[config.mk]
export PLATFORM = ihp-sg13g2
export DESIGN_NAME = act_pipe
export DESIGN_NICKNAME = d
export VERILOG_FILES = /design/src/rtl/act_pkg.sv /design/src/rtl/act_rescale.sv /design/src/rtl/act_pipe.sv
export SDC_FILE = /design/constraint.sdc
export NUM_CORES = 1
export LEC_CHECK = 0
export BUFFER_PORTS_ARGS = -buffer_cell sg13g2_buf_2
export CAP_MARGIN = 30
export CORE_ASPECT_RATIO = 0.5
export CORE_MARGIN = 22
export CORE_UTILIZATION = 30
export CTS_BUF_LIST = sg13g2_buf_8
export DETAILED_ROUTE_END_ITERATION = 7
export GPL_TIMING_DRIVEN = 0
export HOLD_SLACK_MARGIN = 0.05
export MAX_ROUTING_LAYER = Metal4
export SLEW_MARGIN = 20
export SYNTH_ARGS = -nofsm -noshare
export SYNTH_HDL_FRONTEND = slang
export SYNTH_HIERARCHICAL = 1
export SYNTH_SLANG_ARGS = --single-unit
export TNS_END_PERCENT = 10
[constraint.sdc]
create_clock -name clk -period 1.19 [get_ports clk]
set_input_delay 0.238 -clock clk [delete_from_list [all_inputs] [get_ports clk]]
set_output_delay 0.238 -clock clk [all_outputs]
set_load 0.05 [all_outputs]
[src/rtl/act_pkg.sv]
// Shared types and constants for the multi-lane activation pipeline.
package act_pkg;

    typedef enum logic [1:0] {
        ACT_BYPASS = 2'd0,
        ACT_RELU   = 2'd1,
        ACT_LEAKY  = 2'd2,
        ACT_CLIP   = 2'd3
    } act_mode_e;

    localparam int SAT_CNT_W = 16;
    localparam logic [SAT_CNT_W-1:0] SAT_CNT_MAX = '1;

endpackage

[src/rtl/act_rescale.sv]
// Single-lane Q-format conversion: round-half-up on right shift, saturate to N bits.
// Purely combinational; no handshake.
module act_rescale #(
    parameter int M      = 8,
    parameter int X_FRAC = 5,
    parameter int N      = 8,
    parameter int Y_FRAC = 5
) (
    input  logic [M-1:0] a_i,
    output logic [N-1:0] r_o,
    output logic         sat_o
);

    localparam int D   = X_FRAC - Y_FRAC;
    localparam int LSH = (D < 0) ? -D : 0;
    // Wide enough that neither the rounding add nor a left shift can wrap.
    localparam int W   = M + LSH + N + 2;
    localparam logic signed [W-1:0] MAX_V = {{(W-N+1){1'b0}}, {(N-1){1'b1}}};
    localparam logic signed [W-1:0] MIN_V = {{(W-N+1){1'b1}}, {(N-1){1'b0}}};

    logic signed [W-1:0] a_ext;
    logic signed [W-1:0] r_w;

    assign a_ext = W'($signed(a_i));

    generate
        if (D > 0) begin : g_rnd
            localparam logic signed [W-1:0] HALF = W'(1) <<< (D - 1);
            assign r_w = (a_ext + HALF) >>> D;
        end else begin : g_shl
            assign r_w = a_ext <<< LSH;
        end
    endgenerate

    always_comb begin
        r_o   = r_w[N-1:0];
        sat_o = 1'b0;
        if (r_w > MAX_V) begin
            r_o   = MAX_V[N-1:0];
            sat_o = 1'b1;
        end else if (r_w < MIN_V) begin
            r_o   = MIN_V[N-1:0];
            sat_o = 1'b1;
        end
    end

endmodule

[src/rtl/act_pipe.sv]
// Multi-lane activation + Q-format conversion, 2-cycle latency, 1 beat/cycle.
// Backpressure: each stage loads when empty or draining; holds output stable while out_ready is low.
module act_pipe
    import act_pkg::*;
#(
    parameter int LANES      = 4,
    parameter int X_INT      = 3,
    parameter int X_FRAC     = 5,
    parameter int Y_INT      = 3,
    parameter int Y_FRAC     = 5,
    parameter int LEAK_SHIFT = 3,
    parameter int CLIP       = 'h20,
    localparam int M         = X_INT + X_FRAC,
    localparam int N         = Y_INT + Y_FRAC
) (
    input  logic                 clk,
    input  logic                 rst_n,
    input  logic                 in_valid,
    output logic                 in_ready,
    input  logic [1:0]           in_mode,
    input  logic [LANES*M-1:0]   in_data,
    output logic                 out_valid,
    input  logic                 out_ready,
    output logic [LANES*N-1:0]   out_data,
    output logic                 out_sat,
    input  logic                 sat_clr,
    output logic [SAT_CNT_W-1:0] sat_count
);

    localparam logic signed [M-1:0] CLIP_V = CLIP[M-1:0];

    function automatic logic [M-1:0] act_lane(input logic [M-1:0] x, input act_mode_e m);
        logic signed [M-1:0] xs;
        logic [M-1:0]        leak;
        xs   = $signed(x);
        leak = xs >>> LEAK_SHIFT;
        case (m)
            ACT_RELU:  act_lane = xs[M-1] ? '0 : x;
            ACT_LEAKY: act_lane = xs[M-1] ? leak : x;
            ACT_CLIP:  act_lane = xs[M-1] ? '0 : ((xs > CLIP_V) ? CLIP_V : x);
            default:   act_lane = x;
        endcase
    endfunction

    act_mode_e              mode_w;
    logic [LANES*M-1:0]     act_w;
    logic [LANES*N-1:0]     resc_w;
    logic [LANES-1:0]       lane_sat;
    logic                   s2_adv;

    logic                   s1_vld_q, s1_vld_d;
    logic [LANES*M-1:0]     s1_act_q, s1_act_d;
    logic                   s2_vld_q, s2_vld_d;
    logic [LANES*N-1:0]     s2_dat_q, s2_dat_d;
    logic                   s2_sat_q, s2_sat_d;
    logic [SAT_CNT_W-1:0]   sat_cnt_q, sat_cnt_d;

    assign mode_w = act_mode_e'(in_mode);

    always_comb begin
        act_w = '0;
        for (int i = 0; i < LANES; i++) begin
            act_w[i*M +: M] = act_lane(in_data[i*M +: M], mode_w);
        end
    end

    generate
        for (genvar g = 0; g < LANES; g++) begin : g_lane
            act_rescale #(
                .M      (M),
                .X_FRAC (X_FRAC),
                .N      (N),
                .Y_FRAC (Y_FRAC)
            ) u_rescale (
                .a_i   (s1_act_q[g*M +: M]),
                .r_o   (resc_w[g*N +: N]),
                .sat_o (lane_sat[g])
            );
        end
    endgenerate

    // in_ready depends on out_ready only, never on in_valid.
    assign s2_adv   = out_ready | ~s2_vld_q;
    assign in_ready = ~s1_vld_q | s2_adv;

    always_comb begin
        s1_vld_d  = s1_vld_q;
        s1_act_d  = s1_act_q;
        s2_vld_d  = s2_vld_q;
        s2_dat_d  = s2_dat_q;
        s2_sat_d  = s2_sat_q;
        sat_cnt_d = sat_cnt_q;

        if (in_ready) begin
            s1_vld_d = in_valid;
            if (in_valid) s1_act_d = act_w;
        end

        if (s2_adv) begin
            s2_vld_d = s1_vld_q;
            if (s1_vld_q) begin
                s2_dat_d = resc_w;
                s2_sat_d = |lane_sat;
            end
        end

        if (sat_clr) begin
            sat_cnt_d = '0;
        end else if (s2_vld_q && out_ready && s2_sat_q && (sat_cnt_q != SAT_CNT_MAX)) begin
            sat_cnt_d = sat_cnt_q + SAT_CNT_W'(1);
        end
    end

    always_ff @(posedge clk or negedge rst_n) begin
        if (!rst_n) begin
            s1_vld_q  <= 1'b0;
            s1_act_q  <= '0;
            s2_vld_q  <= 1'b0;
            s2_dat_q  <= '0;
            s2_sat_q  <= 1'b0;
            sat_cnt_q <= '0;
        end else begin
            s1_vld_q  <= s1_vld_d;
            s1_act_q  <= s1_act_d;
            s2_vld_q  <= s2_vld_d;
            s2_dat_q  <= s2_dat_d;
            s2_sat_q  <= s2_sat_d;
            sat_cnt_q <= sat_cnt_d;
        end
    end

    assign out_valid = s2_vld_q;
    assign out_data  = s2_dat_q;
    assign out_sat   = s2_sat_q;
    assign sat_count = sat_cnt_q;

endmodule

# --- Word level (Yosys, flattened, before mapping) ---
# Cells that the tools add are included.
totals:
  regBits: 83
  latch_bits: 0
  mem_bits_rw: 0
  mem_bits_ro: 0
  word_cells: 72
  mem_count: 0
classes:
  add_sub_neg: 1
  multipliers: 0
  div_mod_pow: 0
  order_cmp: 12
  eq_ne: 4
  shift: 0
  mux: 38
  bitwise: 4
  reduce_logical: 7
ops:
  columns: ["operator", "count"]
  rows:
  - ["8-bit two-way mux", 12]
  - ["8-bit one-hot mux with 3 select lines", 4]
  - ["7-bit two-way mux", 12]
  - ["8-bit by 7-bit greater-than comparator with 1-bit output, second input constant", 4]
  - ["8-bit greater-than comparator, second input constant", 4]
  - ["8-bit < comparator, second input constant", 4]
  - ["16-bit two-way mux", 2]
  - ["16-bit by 1-bit adder with 16-bit output, second input constant", 1]
  - ["16-bit inequality test, second input constant", 1]
  - ["1-bit two-way mux", 8]
  - ["2-bit equality test, second input constant", 2]
  - ["2-bit AND reduction", 2]
  - ["4-bit OR reduction", 1]
  - ["1-bit logical AND", 3]
  - ["2-bit by 1-bit equality test with 1-bit output, second input constant", 1]
  - ["1-bit NOT", 2]
  - ["1-bit OR", 2]
  - ["2-bit nonzero test", 1]

# --- Logic depth before layout (Yosys ltp) ---
# Gate-level depths: netlist (run 1).
logic_depth:
  ltp_word: 5
  ltp_mapped: 6
  depth_no_buf: 4

# --- Cells and area by module ---
# The synthesis (run 1) kept the hierarchy.
by_module_without_submodules:
  columns: ["mod", "n_inst", "cells_per_inst", "area_per_inst_um2"]
  rows:
  - ["act_pipe", 1, 402, 7369.3]
  - ["act_rescale", 4, 10, 72.6]

# --- Worst setup path after synthesis (run 1) ---
# Ideal clock, no wire load.
synth_path:
  kind: "register -> register"
  start: "register s2_vld_q, in the netlist out_valid"
  end: "register s1_act_q[5]"
  setup_ps: 117
  arrival_time_ps: 1416
  path_slack_ps: -343
  stages_incl_launch_ff: 6
  n_path_buf: 2
  period_less_slack_ps: 1533
  cell_sequence: "dfrbpq_1 -> nand3b_1 -> nand2_1 -> buf_1 -> buf_1 -> a21o_1"
synth_via:
  elab_chain_cells: 4
synth_lines:
  columns: ["item", "line", "rtl"]
  rows:
  - ["from (decl)", "act_pipe.sv:53", "logic s2_vld_q, s2_vld_d;"]
  - ["from (signal assigned)", "act_pipe.sv:125", "s2_vld_q <= s2_vld_d;"]
  - ["1-bit NOT", "act_pipe.sv:83", "assign s2_adv = out_ready | ~s2_vld_q;"]
  - ["1-bit OR", "act_pipe.sv:83", null]
  - ["1-bit OR", "act_pipe.sv:84", "assign in_ready = ~s1_vld_q | s2_adv;"]
  - ["via in_ready", "act_pipe.sv:19", "output logic in_ready,"]
  - ["2-bit AND reduction (no source line)", null, null]
  - ["to (signal assigned)", "act_pipe.sv:124", "s1_act_q <= s1_act_d;"]
  - ["to (decl)", "act_pipe.sv:52", "logic [LANES*M-1:0] s1_act_q, s1_act_d;"]
# The timed path passes the listed nets, and every way through them passes these cells.
# A chain may end at the register's enable or synchronous reset.

# --- Worst setup path in the final report (run 1) ---
layout_path:
  start: "register sat_cnt_q[3], in the netlist sat_count[3]"
  end: "register sat_cnt_q[12], in the netlist sat_count[12]"
layout_via:
  elab_chain_cells: 3
layout_lines:
  columns: ["item", "line", "rtl"]
  rows:
  - ["from (decl)", "act_pipe.sv:56", "logic [SAT_CNT_W-1:0] sat_cnt_q, sat_cnt_d;"]
  - ["from (signal assigned)", "act_pipe.sv:128", "sat_cnt_q <= sat_cnt_d;"]
  - ["16-bit by 1-bit adder with 16-bit output or 16-bit inequality test (tied branches)", "act_pipe.sv:110, act_pipe.sv:109", null]
  - ["16-bit two-way mux or 1-bit logical AND (tied branches)", "act_pipe.sv:109", "end else if (s2_vld_q && out_ready && s2_sat_q && (sat_cnt_q != SAT_CNT_MAX)) begin"]
  - ["16-bit two-way mux or 2-bit nonzero test (tied branches)", null, null]
# Parallel ways exist; a longest one is shown, timed or not. The select of a mux whose other input is x is not followed.

==> run_results.csv, run 1 <==
group,metric,value,unit
run_status,outcome,"finished, violations left",
run_status,violations,"fanout limit",
power_and_ir_drop,internal-power,0.00594,W
power_and_ir_drop,peakVddDrop,0.0126,V
layout,fin_nets,629,
sta,finClkSkew,0.00824,ns
critical_path,r2r_start,"sat_count[3]$_DFFE_PN0P_",
sta,worst_slew_pin_slew,0.274,ns
grt,antenna_found_initial,0,
critical_path,path_class,"reg2reg",
critical_path,cp.arrival,1.27,ns
power_and_ir_drop,power.total,0.00771,W
routing,drt-pass1-iter-count,4,
routing,drt_iter0_drc,190,
power_and_ir_drop,clockPowerShare,0.239,
hold_path,hold_path.class,"in2reg",
critical_path,critPathLaunch,"sat_count[3]$_DFFE_PN0P_",
clock_tree,htree_levels,4,
clock_tree,cts_buffers,17,
routing,wl,17000,µm
floorplanning,taps,0,
power_and_ir_drop,seq_power_share,0.577,
power_and_ir_drop,comb_power_share,0.184,
floorplanning,die-height,157,µm
routing,drt-vias-per-instance,6.03,
sta,slew_headroom,0.891,
synthesis,avgSynthCellArea,17.3,µm²
layout,multi_input_area,3120,µm²
synthesis,synth_seq_cells,83,
synthesis,syn_inst,442,
layout,post_route_cells_drive_above_1_share,0.221,
hold_path,hp-start,"in_valid",
flow_run,max_cap_violations,0,
synthesis,synth_compound_area_frac,0.134,
sta,hold_violations,0,
clock_tree,root_buffer,"buf_8",
clock_tree,path_clk_slew,0.03,ns
power_and_ir_drop,switching_share,0.229,
layout,n_antenna_cell,0,
synthesis,synth_comb_area_leader,"simple AND/OR/NAND/NOR gates",
floorplanning,core-area,24700,µm²
critical_path,crit_required,1.30,ns
placement,dp.cells,563,
floorplanning,fp-row-count,29,
sta,whs,0.182,ns
synthesis,yosys-top-cells-count,"dfrbpq_1, buf_1, o21ai_1",
power_and_ir_drop,switching_power,0.00177,W
placement,dp_hpwl,13100,µm
layout,final_cells,601,
synthesis,synth-simple-area-share,0.178,
synthesis,synth_fp_nets,481,
routing,drcViolationCount,0,
clock_tree,clock_latency,0.23,ns
floorplanning,start_util,0.310,
floorplanning,ioPinCount,90,
layout,nFillCells,1560,
grt,grt_pass1_vias,3560,
floorplanning,die_x,270,µm
synthesis,synth_ff_type,"dfrbpq_1",
routing,drt-wirelength-per-cell,28.4,µm
clock_tree,cts.sinks,83,
sta,fin_crit_sh,0.976,
grt,gr-total-overflow,0,
critical_path,crit_fanout,8,
synthesis,synthMuxAreaShare,0.0924,
clock_tree,clock_path_buffers,2,
clock_tree,cts_tree,"built",
sta,max_freq,0.861,GHz
power_and_ir_drop,p_leak,1010,nW
grt,grt_use_total,0.0736,
critical_path,end_kind,"flop",
synthesis,synthXorXnorAreaFrac,0,
critical_path,critPathLaunchType,"flop",
synthesis,ys_warn_count,7,
placement,dpl-instance-area,8770,µm²
sta,slew_viol_final,0,
critical_path,ff2ff_setup_slack,0.03,ns
sta,drv_fanout,1,
routing,dr_total_vias,3625,
floorplanning,die-area,42400,µm²
synthesis,syn-cell-area,7660,µm²
routing,drtAntennaViolNets,0,
synthesis,seq_area_frac_synth,0.531,
layout,fin_area,9380,µm²
sta,fin_crit,1.16,ns
layout,syn2layout_area_growth,22.5,%
sta,finalSetupViolCount,0,
synthesis,yosysMostFrequentCell,"dfrbpq_1",
power_and_ir_drop,p_per_area,821,nW/µm²
synthesis,netlist.top_cell.by_area,"dfrbpq_1",
grt,grt_max_degree,17,
synthesis,synth_area_leaders,"dfrbpq_1, mux2_1, buf_1",
placement,port_buffers,87,
sta,rsz0062_at_grt,"true",
synthesis,yosysUniqueCellTypes,25,
layout,area.sequential,4080,µm²
synthesis,synthDominantCellAreaShare,0.531,
grt,grt_pass1_wl,25300,µm
placement,place_congestion,0.591,
## power groups by stage
stage | Clock, W | Sequential [W] | Combinational, W
after floorplan | 0 | 0.00490 | 0.000500
after global placement | 0 | 0.00448 | 0.00138
after detailed placement | 0 | 0.00448 | 0.00142
after CTS | 0.00189 | 0.00445 | 0.00143
after global routing | 0.00200 | 0.00448 | 0.00152
final | 0.00184 | 0.00444 | 0.00142
## layer usage
| metal | track usage | wire, µm | vias up |
|---|---|---|---|
| Metal5 | - | 0 | - |
| Metal3 | 0.0746 | 6670 | 83 |
| Metal1 | - | - | 1885 |
| Metal2 | 0.146 | 10100 | 1657 |
| Metal4 | 0 | 320 | 0 |
## timing repair
action	CTS	global route
endpoints found under the setup margin	48	45
hold buffers	0	0
cloned	0	0
gates resized for setup	8	8
pin swaps	2	7
setup buffers	1	7
## worst paths after layout
path,end,cells past startpoint
min reg2reg,s1_act_q[21]$_DFFE_PN0P_,2
max in group asynchronous,s1_act_q[6]$_DFFE_PN0P_,5
min,s1_vld_q$_DFFE_PN0P_,2
min in group asynchronous,s1_act_q[12]$_DFFE_PN0P_,3
max reg2reg,sat_count[12]$_DFFE_PN0P_,6
max,sat_count[12]$_DFFE_PN0P_,6
## through the flow
stage	util	setup WS (ns)	setup TNS [ns]
2_1_floorplan	-	-0.0572	-1.49
3_3_place_gp	0.345	-0.387	-33.77
3_5_place_dp	0.355	-0.282	-12.32
4_1_cts	0.374	-0.0452	-0.0870
5_1_grt	0.379	-0.0418	-0.0610
6_report	0.379	0.0280	0
## kinds of logic after synthesis
group,after synthesis
AOI/OAI and AO/OA,100
buffers and inverters,66
DFF,83
muxes,39
other,4
and+or+nand+nor,150
## area by class of cell
type	count	share of cell area
Buffer	56	0.0497
Clock buffer	17	0.0427
Clock inverter	13	0.00754
Inverter	10	0.00580
Multi-Input combinational cell	289	0.332
Sequential cell	83	0.435
Tie cell	4	0.00309
Timing Repair Buffer	129	0.124
## flip-flops by register name, indices dropped and copies added (netlist names)
name / cells
out_valid: 1
sat_count: 16
out_sat: 1
s1_act_q: 32
out_data: 32
s1_vld_q: 1
## worst max-delay path, stage by stage (launching register included)
cell	delay, ns
dfrbpq_2	0.21
nand4_1	0.11
buf_2	0.11
nor3_2	0.15
buf_8	0.12
and4_1	0.18
mux2_1	0.16
## placed cells by master (no fill, tap or decap), types with 6 or more instances in the layout
| cell | instances |
|---|---|
| dfrbpq_2 | 6 |
| buf_4 | 7 |
| and2_1 | 26 |
| nor3_1 | 13 |
| nand2_1 | 28 |
| nor4_1 | 6 |
| buf_8 | 21 |
| o21ai_1 | 41 |
| a21o_1 | 21 |
| and4_1 | 7 |
| nor2b_1 | 7 |
| dfrbpq_1 | 77 |
| inv_1 | 23 |
| buf_1 | 79 |
| a22oi_1 | 20 |
| a21oi_1 | 16 |
| nand2b_1 | 16 |
| buf_2 | 95 |
| nor2_1 | 23 |
| mux2_1 | 39 |
Note: power is estimated with default switching activity, not from simulation.
==> run 2: changes to the inputs <==
- CORE_ASPECT_RATIO: 0.5 -> 1.25
- GPL_TIMING_DRIVEN: 0 -> unset
==> run_results.csv, run 2 (synthesis results as in run 1) <==
group,metric,value,unit
layout,utilization,0.358,
clock_tree,cts_resized,0,
sta,finalSetupViolCount,0,
sta,hold_violations,0,
flow_run,max_cap_violations,0,
layout,post_route_cells_drive_above_1_share,0.235,
layout,syn2layout_area_growth,18.3,%
routing,drcViolationCount,0,
routing,drt-pass1-iter-count,4,
layout,fin_nets,589,
sta,finClkSkew,0.00350,ns
clock_tree,clock_latency,0.23,ns
routing,drt_iter0_drc,175,
layout,area.sequential,4080,µm²
sta,worst_slew_pin_slew,0.289,ns
layout,nFillCells,1636,
critical_path,cp.arrival,1.24,ns
hold_path,hold_path.class,"in2reg",
placement,dp_hpwl,13100,µm
floorplanning,die-area,41600,µm²
clock_tree,cts_buffers,17,
run_status,outcome,"finished, violations left",
grt,grt_pass1_wl,24500,µm
routing,wl,16200,µm
grt,antenna_found_initial,0,
sta,max_freq,0.887,GHz
routing,top_layer,"Metal4",
layout,final_cells,561,
floorplanning,taps,0,
placement,place_congestion,0.689,
clock_tree,root_buffer,"buf_8",
floorplanning,ioPinCount,90,
layout,multi_input_area,3110,µm²
layout,fin_area,9060,µm²
clock_tree,cts.sinks,83,
critical_path,crit_fanout,8,
routing,drt-vias-per-instance,6.10,
run_status,violations,"fanout limit",
grt,grt_max_degree,17,
grt,gr-total-overflow,0,
critical_path,crit_required,1.30,ns
layout,layout_commonest_cell,"buf_2",
power_and_ir_drop,peakVddDrop,0.00724,V
routing,drtAntennaViolNets,0,
floorplanning,die_x,187,µm
clock_tree,hold_buffers,0,
critical_path,critPathLaunchType,"flop",
clock_tree,path_clk_slew,0.03,ns
sta,rsz0062_at_grt,"false",
sta,slew_headroom,0.885,
clock_tree,clock_path_buffers,2,
clock_tree,postCtsSetupBuffers,0,
sta,slew_viol_final,0,
power_and_ir_drop,p_leak,1060,nW
routing,metal4_length,569,µm
clock_tree,htree_levels,4,
power_and_ir_drop,p_per_area,842,nW/µm²
routing,drt-metal2-wl,8560,µm
clock_tree,cts_tree,"built",
critical_path,end_kind,"flop",
routing,drt-wirelength-per-cell,29.0,µm
sta,drv_fanout,1,
floorplanning,die-height,223,µm
sta,whs,0.194,ns
placement,dpl-instance-area,8590,µm²
floorplanning,fp-row-count,47,
floorplanning,core-area,25300,µm²
grt,grt_use_total,0.0749,
floorplanning,start_util,0.302,
placement,dp.cells,531,
grt,grt_pass1_vias,3527,
critical_path,path_class,"reg2reg",
sta,fin_crit_sh,0.948,
layout,most-common-layout-cells,"buf_2, dfrbpq_1, o21ai_1, mux2_1, buf_1",
routing,dr_wl_metal3,7110,µm
sta,fin_crit,1.13,ns
routing,dr_total_vias,3422,
placement,port_buffers,89,
layout,n_antenna_cell,0,
## run 2: changes by cell type in the layout (fill, tap and decap cells not counted), sizes merged
cell and change:
buf -40
## run 2: power by group
group          switching (W)  internal (W)
Clock               0.000743       0.00107
Combinational       0.000845      0.000503
Sequential          0.000145       0.00432
## run 2: final timing paths
kind	startpoint	end	slack, ns	depth (start not counted)
setup / recovery	sat_count[3]$_DFFE_PN0P_	sat_count[8]$_DFFE_PN0P_	0.06	5
hold / removal	in_valid	s1_vld_q$_DFFE_PN0P_	0.19	2
setup reg to reg	sat_count[3]$_DFFE_PN0P_	sat_count[8]$_DFFE_PN0P_	0.06	5
hold reg to reg	s1_act_q[23]$_DFFE_PN0P_	s1_act_q[23]$_DFFE_PN0P_	0.28	2
max in group asynchronous	rst_n	s1_act_q[24]$_DFFE_PN0P_	0.54	3
min in group asynchronous	rst_n	s1_act_q[4]$_DFFE_PN0P_	0.27	1
## run 2: critical path, cell delays in order (launching register included)
cell,delay (ns)
dfrbpq_2,0.21
nand4_1,0.22
nor3_2,0.16
buf_1,0.19
and4_1,0.19
nor3_1,0.04
## run 2: layer usage
layer	global-route usage	vias up
Metal5	-	-
Metal4	0.000437	0
Metal3	0.0834	89
Metal2	0.138	1528
Metal1	-	1805
## run 2: area by class of cell
cell class              count  share of cell area
multi-input cells         289               0.343
flip-flops and latches     83               0.450
tie cells                   4             0.00320
inverters                  10             0.00601
clock buffers              17              0.0443
repair buffers            145               0.146
clock inverters            13             0.00781
## run 2: per-stage QoR
step,TNS (ns),total power [W],worst slack (ns)
detailed placement,0,0.00588,0.0594
CTS,0,0.00772,0.0612
global placement,0,0.00585,0.0428
finish,0,0.00762,0.0622
floorplan,-1.49,0.00540,-0.0572
global route,0,0.00794,0.00245
==> run 3: changes to the inputs <==
--- a/constraint.sdc
+++ b/constraint.sdc
@@ -3,2 +3,2 @@
 set_output_delay 0.238 -clock clk [all_outputs]
-set_load 0.05 [all_outputs]
+set_load 0.005 [all_outputs]
==> run_results.csv, run 3 (synthesis results as in run 1) <==
group,metric,value,unit
clock_tree,htree_levels,4,
layout,most-common-layout-cells,"buf_2, dfrbpq_1, buf_1, o21ai_1, mux2_1",
critical_path,path_class,"reg2reg",
sta,drv_fanout,1,
routing,drt-wirelength-per-cell,28.8,µm
routing,wl,16400,µm
power_and_ir_drop,p_per_area,790,nW/µm²
critical_path,r2r_start,"sat_count[10]$_DFFE_PN0P_",
clock_tree,clock_path_buffers,2,
sta,hold_violations,0,
power_and_ir_drop,p_leak,1060,nW
hold_path,hold_path.class,"in2reg",
layout,post_route_cells_drive_above_1_share,0.222,
sta,worst_slew_pin_slew,0.317,ns
sta,rsz0062_at_grt,"true",
hold_path,hp-start,"in_valid",
critical_path,critPathLaunchType,"flop",
flow_run,max_cap_violations,0,
floorplanning,taps,0,
sta,fin_crit_sh,0.940,
clock_tree,cts_buffers,17,
critical_path,crit_fanout,4,
grt,grt_max_degree,17,
layout,utilization,0.360,
placement,port_buffers,89,
floorplanning,die_x,187,µm
floorplanning,start_util,0.302,
floorplanning,die-area,41600,µm²
sta,slew_headroom,0.874,
sta,fin_setup_tns,0,ns
routing,drcViolationCount,0,
clock_tree,path_clk_slew,0.03,ns
critical_path,crit_required,1.29,ns
critical_path,end_kind,"flop",
clock_tree,cts.sinks,83,
sta,finClkSkew,0.00675,ns
routing,drt_iter0_drc,169,
floorplanning,die-height,223,µm
layout,fin_nets,599,
clock_tree,clock_latency,0.23,ns
placement,place_ws,-0.0326,ns
sta,finalSetupViolCount,0,
critical_path,critPathLaunch,"sat_count[10]$_DFFE_PN0P_",
run_status,violations,"fanout limit",
routing,dr_total_vias,3428,
sta,max_freq,0.894,GHz
floorplanning,fp-row-count,47,
run_status,outcome,"finished, violations left",
sta,setup_slack,0.0712,ns
placement,dp_hpwl,13200,µm
sta,fin_crit,1.12,ns
placement,place_congestion,0.683,
sta,slew_viol_final,0,
routing,drtAntennaViolNets,0,
layout,n_antenna_cell,0,
clock_tree,hold_buffers,0,
routing,drt-pass1-iter-count,4,
grt,grt_pass1_wl,24800,µm
grt,antenna_found_initial,0,
layout,syn2layout_area_growth,19.0,%
clock_tree,cts_tree,"built",
routing,drt-vias-per-instance,6.00,
grt,grt_use_total,0.0757,
clock_tree,root_buffer,"buf_8",
grt,grt_pass1_vias,3609,
floorplanning,core-area,25300,µm²
layout,layout_commonest_cell,"buf_2",
power_and_ir_drop,peakVddDrop,0.0103,V
floorplanning,ioPinCount,90,
critical_path,cp.arrival,1.22,ns
grt,gr-total-overflow,0,
run 3: cell types whose count changed in the layout (fill, tap and decap cells not counted), sizes merged:
cell  before  now
buf      162  172
run 3: final cells by class:
cell class                 count  area [µm²]
fill                        1637       16200
sequential                    83        4070
multi-input combinational    289        3100
timing repair buffer         155        1390
clock buffer                  17         401
clock inverter                13        70.8
inverter                      10        54.4
tie                            4        29.0
run 3: layer usage:
metal / track usage / vias to the layer above / part of all wire / wire, µm
Metal5: - / - / 0 / 0
Metal3: 0.0841 / 39 / 0.44 / 7220
Metal4: 0 / 0 / 0.011 / 179
Metal2: 0.140 / 1571 / 0.55 / 9030
Metal1: - / 1818 / - / -
run 3: repair_timing:
item / 4_1_cts / 5_1_grt
setup endpoints to repair: 0 / 4
gates resized for setup: 0 / 1
hold endpoints to repair: 0 / 0
setup buffers: 0 / 0
run 3: through the flow:
stage | std cells | hold WS [ns] | total power [W] | cell area [µm²]
2_1_floorplan | 442 | 0.260 | 0.00494 | 7660
3_3_place_gp | 540 | 0.273 | 0.00540 | 8630
3_5_place_dp | 541 | 0.279 | 0.00543 | 8640
4_1_cts | 571 | 0.167 | 0.00729 | 9110
5_1_grt | 571 | 0.137 | 0.00749 | 9120
6_report | 571 | 0.178 | 0.00720 | 9120
run 3: report_power, final:
| part | internal (W) | switching (W) |
|---|---|---|
| sequential | 0.00431 | 0.000151 |
| clock | 0.00107 | 0.000768 |
| combinational | 0.000493 | 0.000403 |
| total | 0.00588 | 0.00132 |
run 3: worst paths after layout:
kind                            depth (start not counted)  slack [ns]                        end
min in group asynchronous                               1        0.28       s1_vld_q$_DFFE_PN0P_
worst min-delay path                                    2        0.18       s1_vld_q$_DFFE_PN0P_
worst max-delay path                                    5        0.07  sat_count[14]$_DFFE_PN0P_
worst min register to register                          2        0.29   s1_act_q[22]$_DFFE_PN0P_
max in group asynchronous                               3        0.61    s1_act_q[1]$_DFFE_PN0P_
worst max register to register                          5        0.07  sat_count[14]$_DFFE_PN0P_
run 3: worst max-delay path: stages (launching register included):
cell	delay, ns
dfrbpq_1	0.19
nand4_1	0.25
nor4_1	0.18
buf_1	0.16
and4_1	0.18
nor3_1	0.04
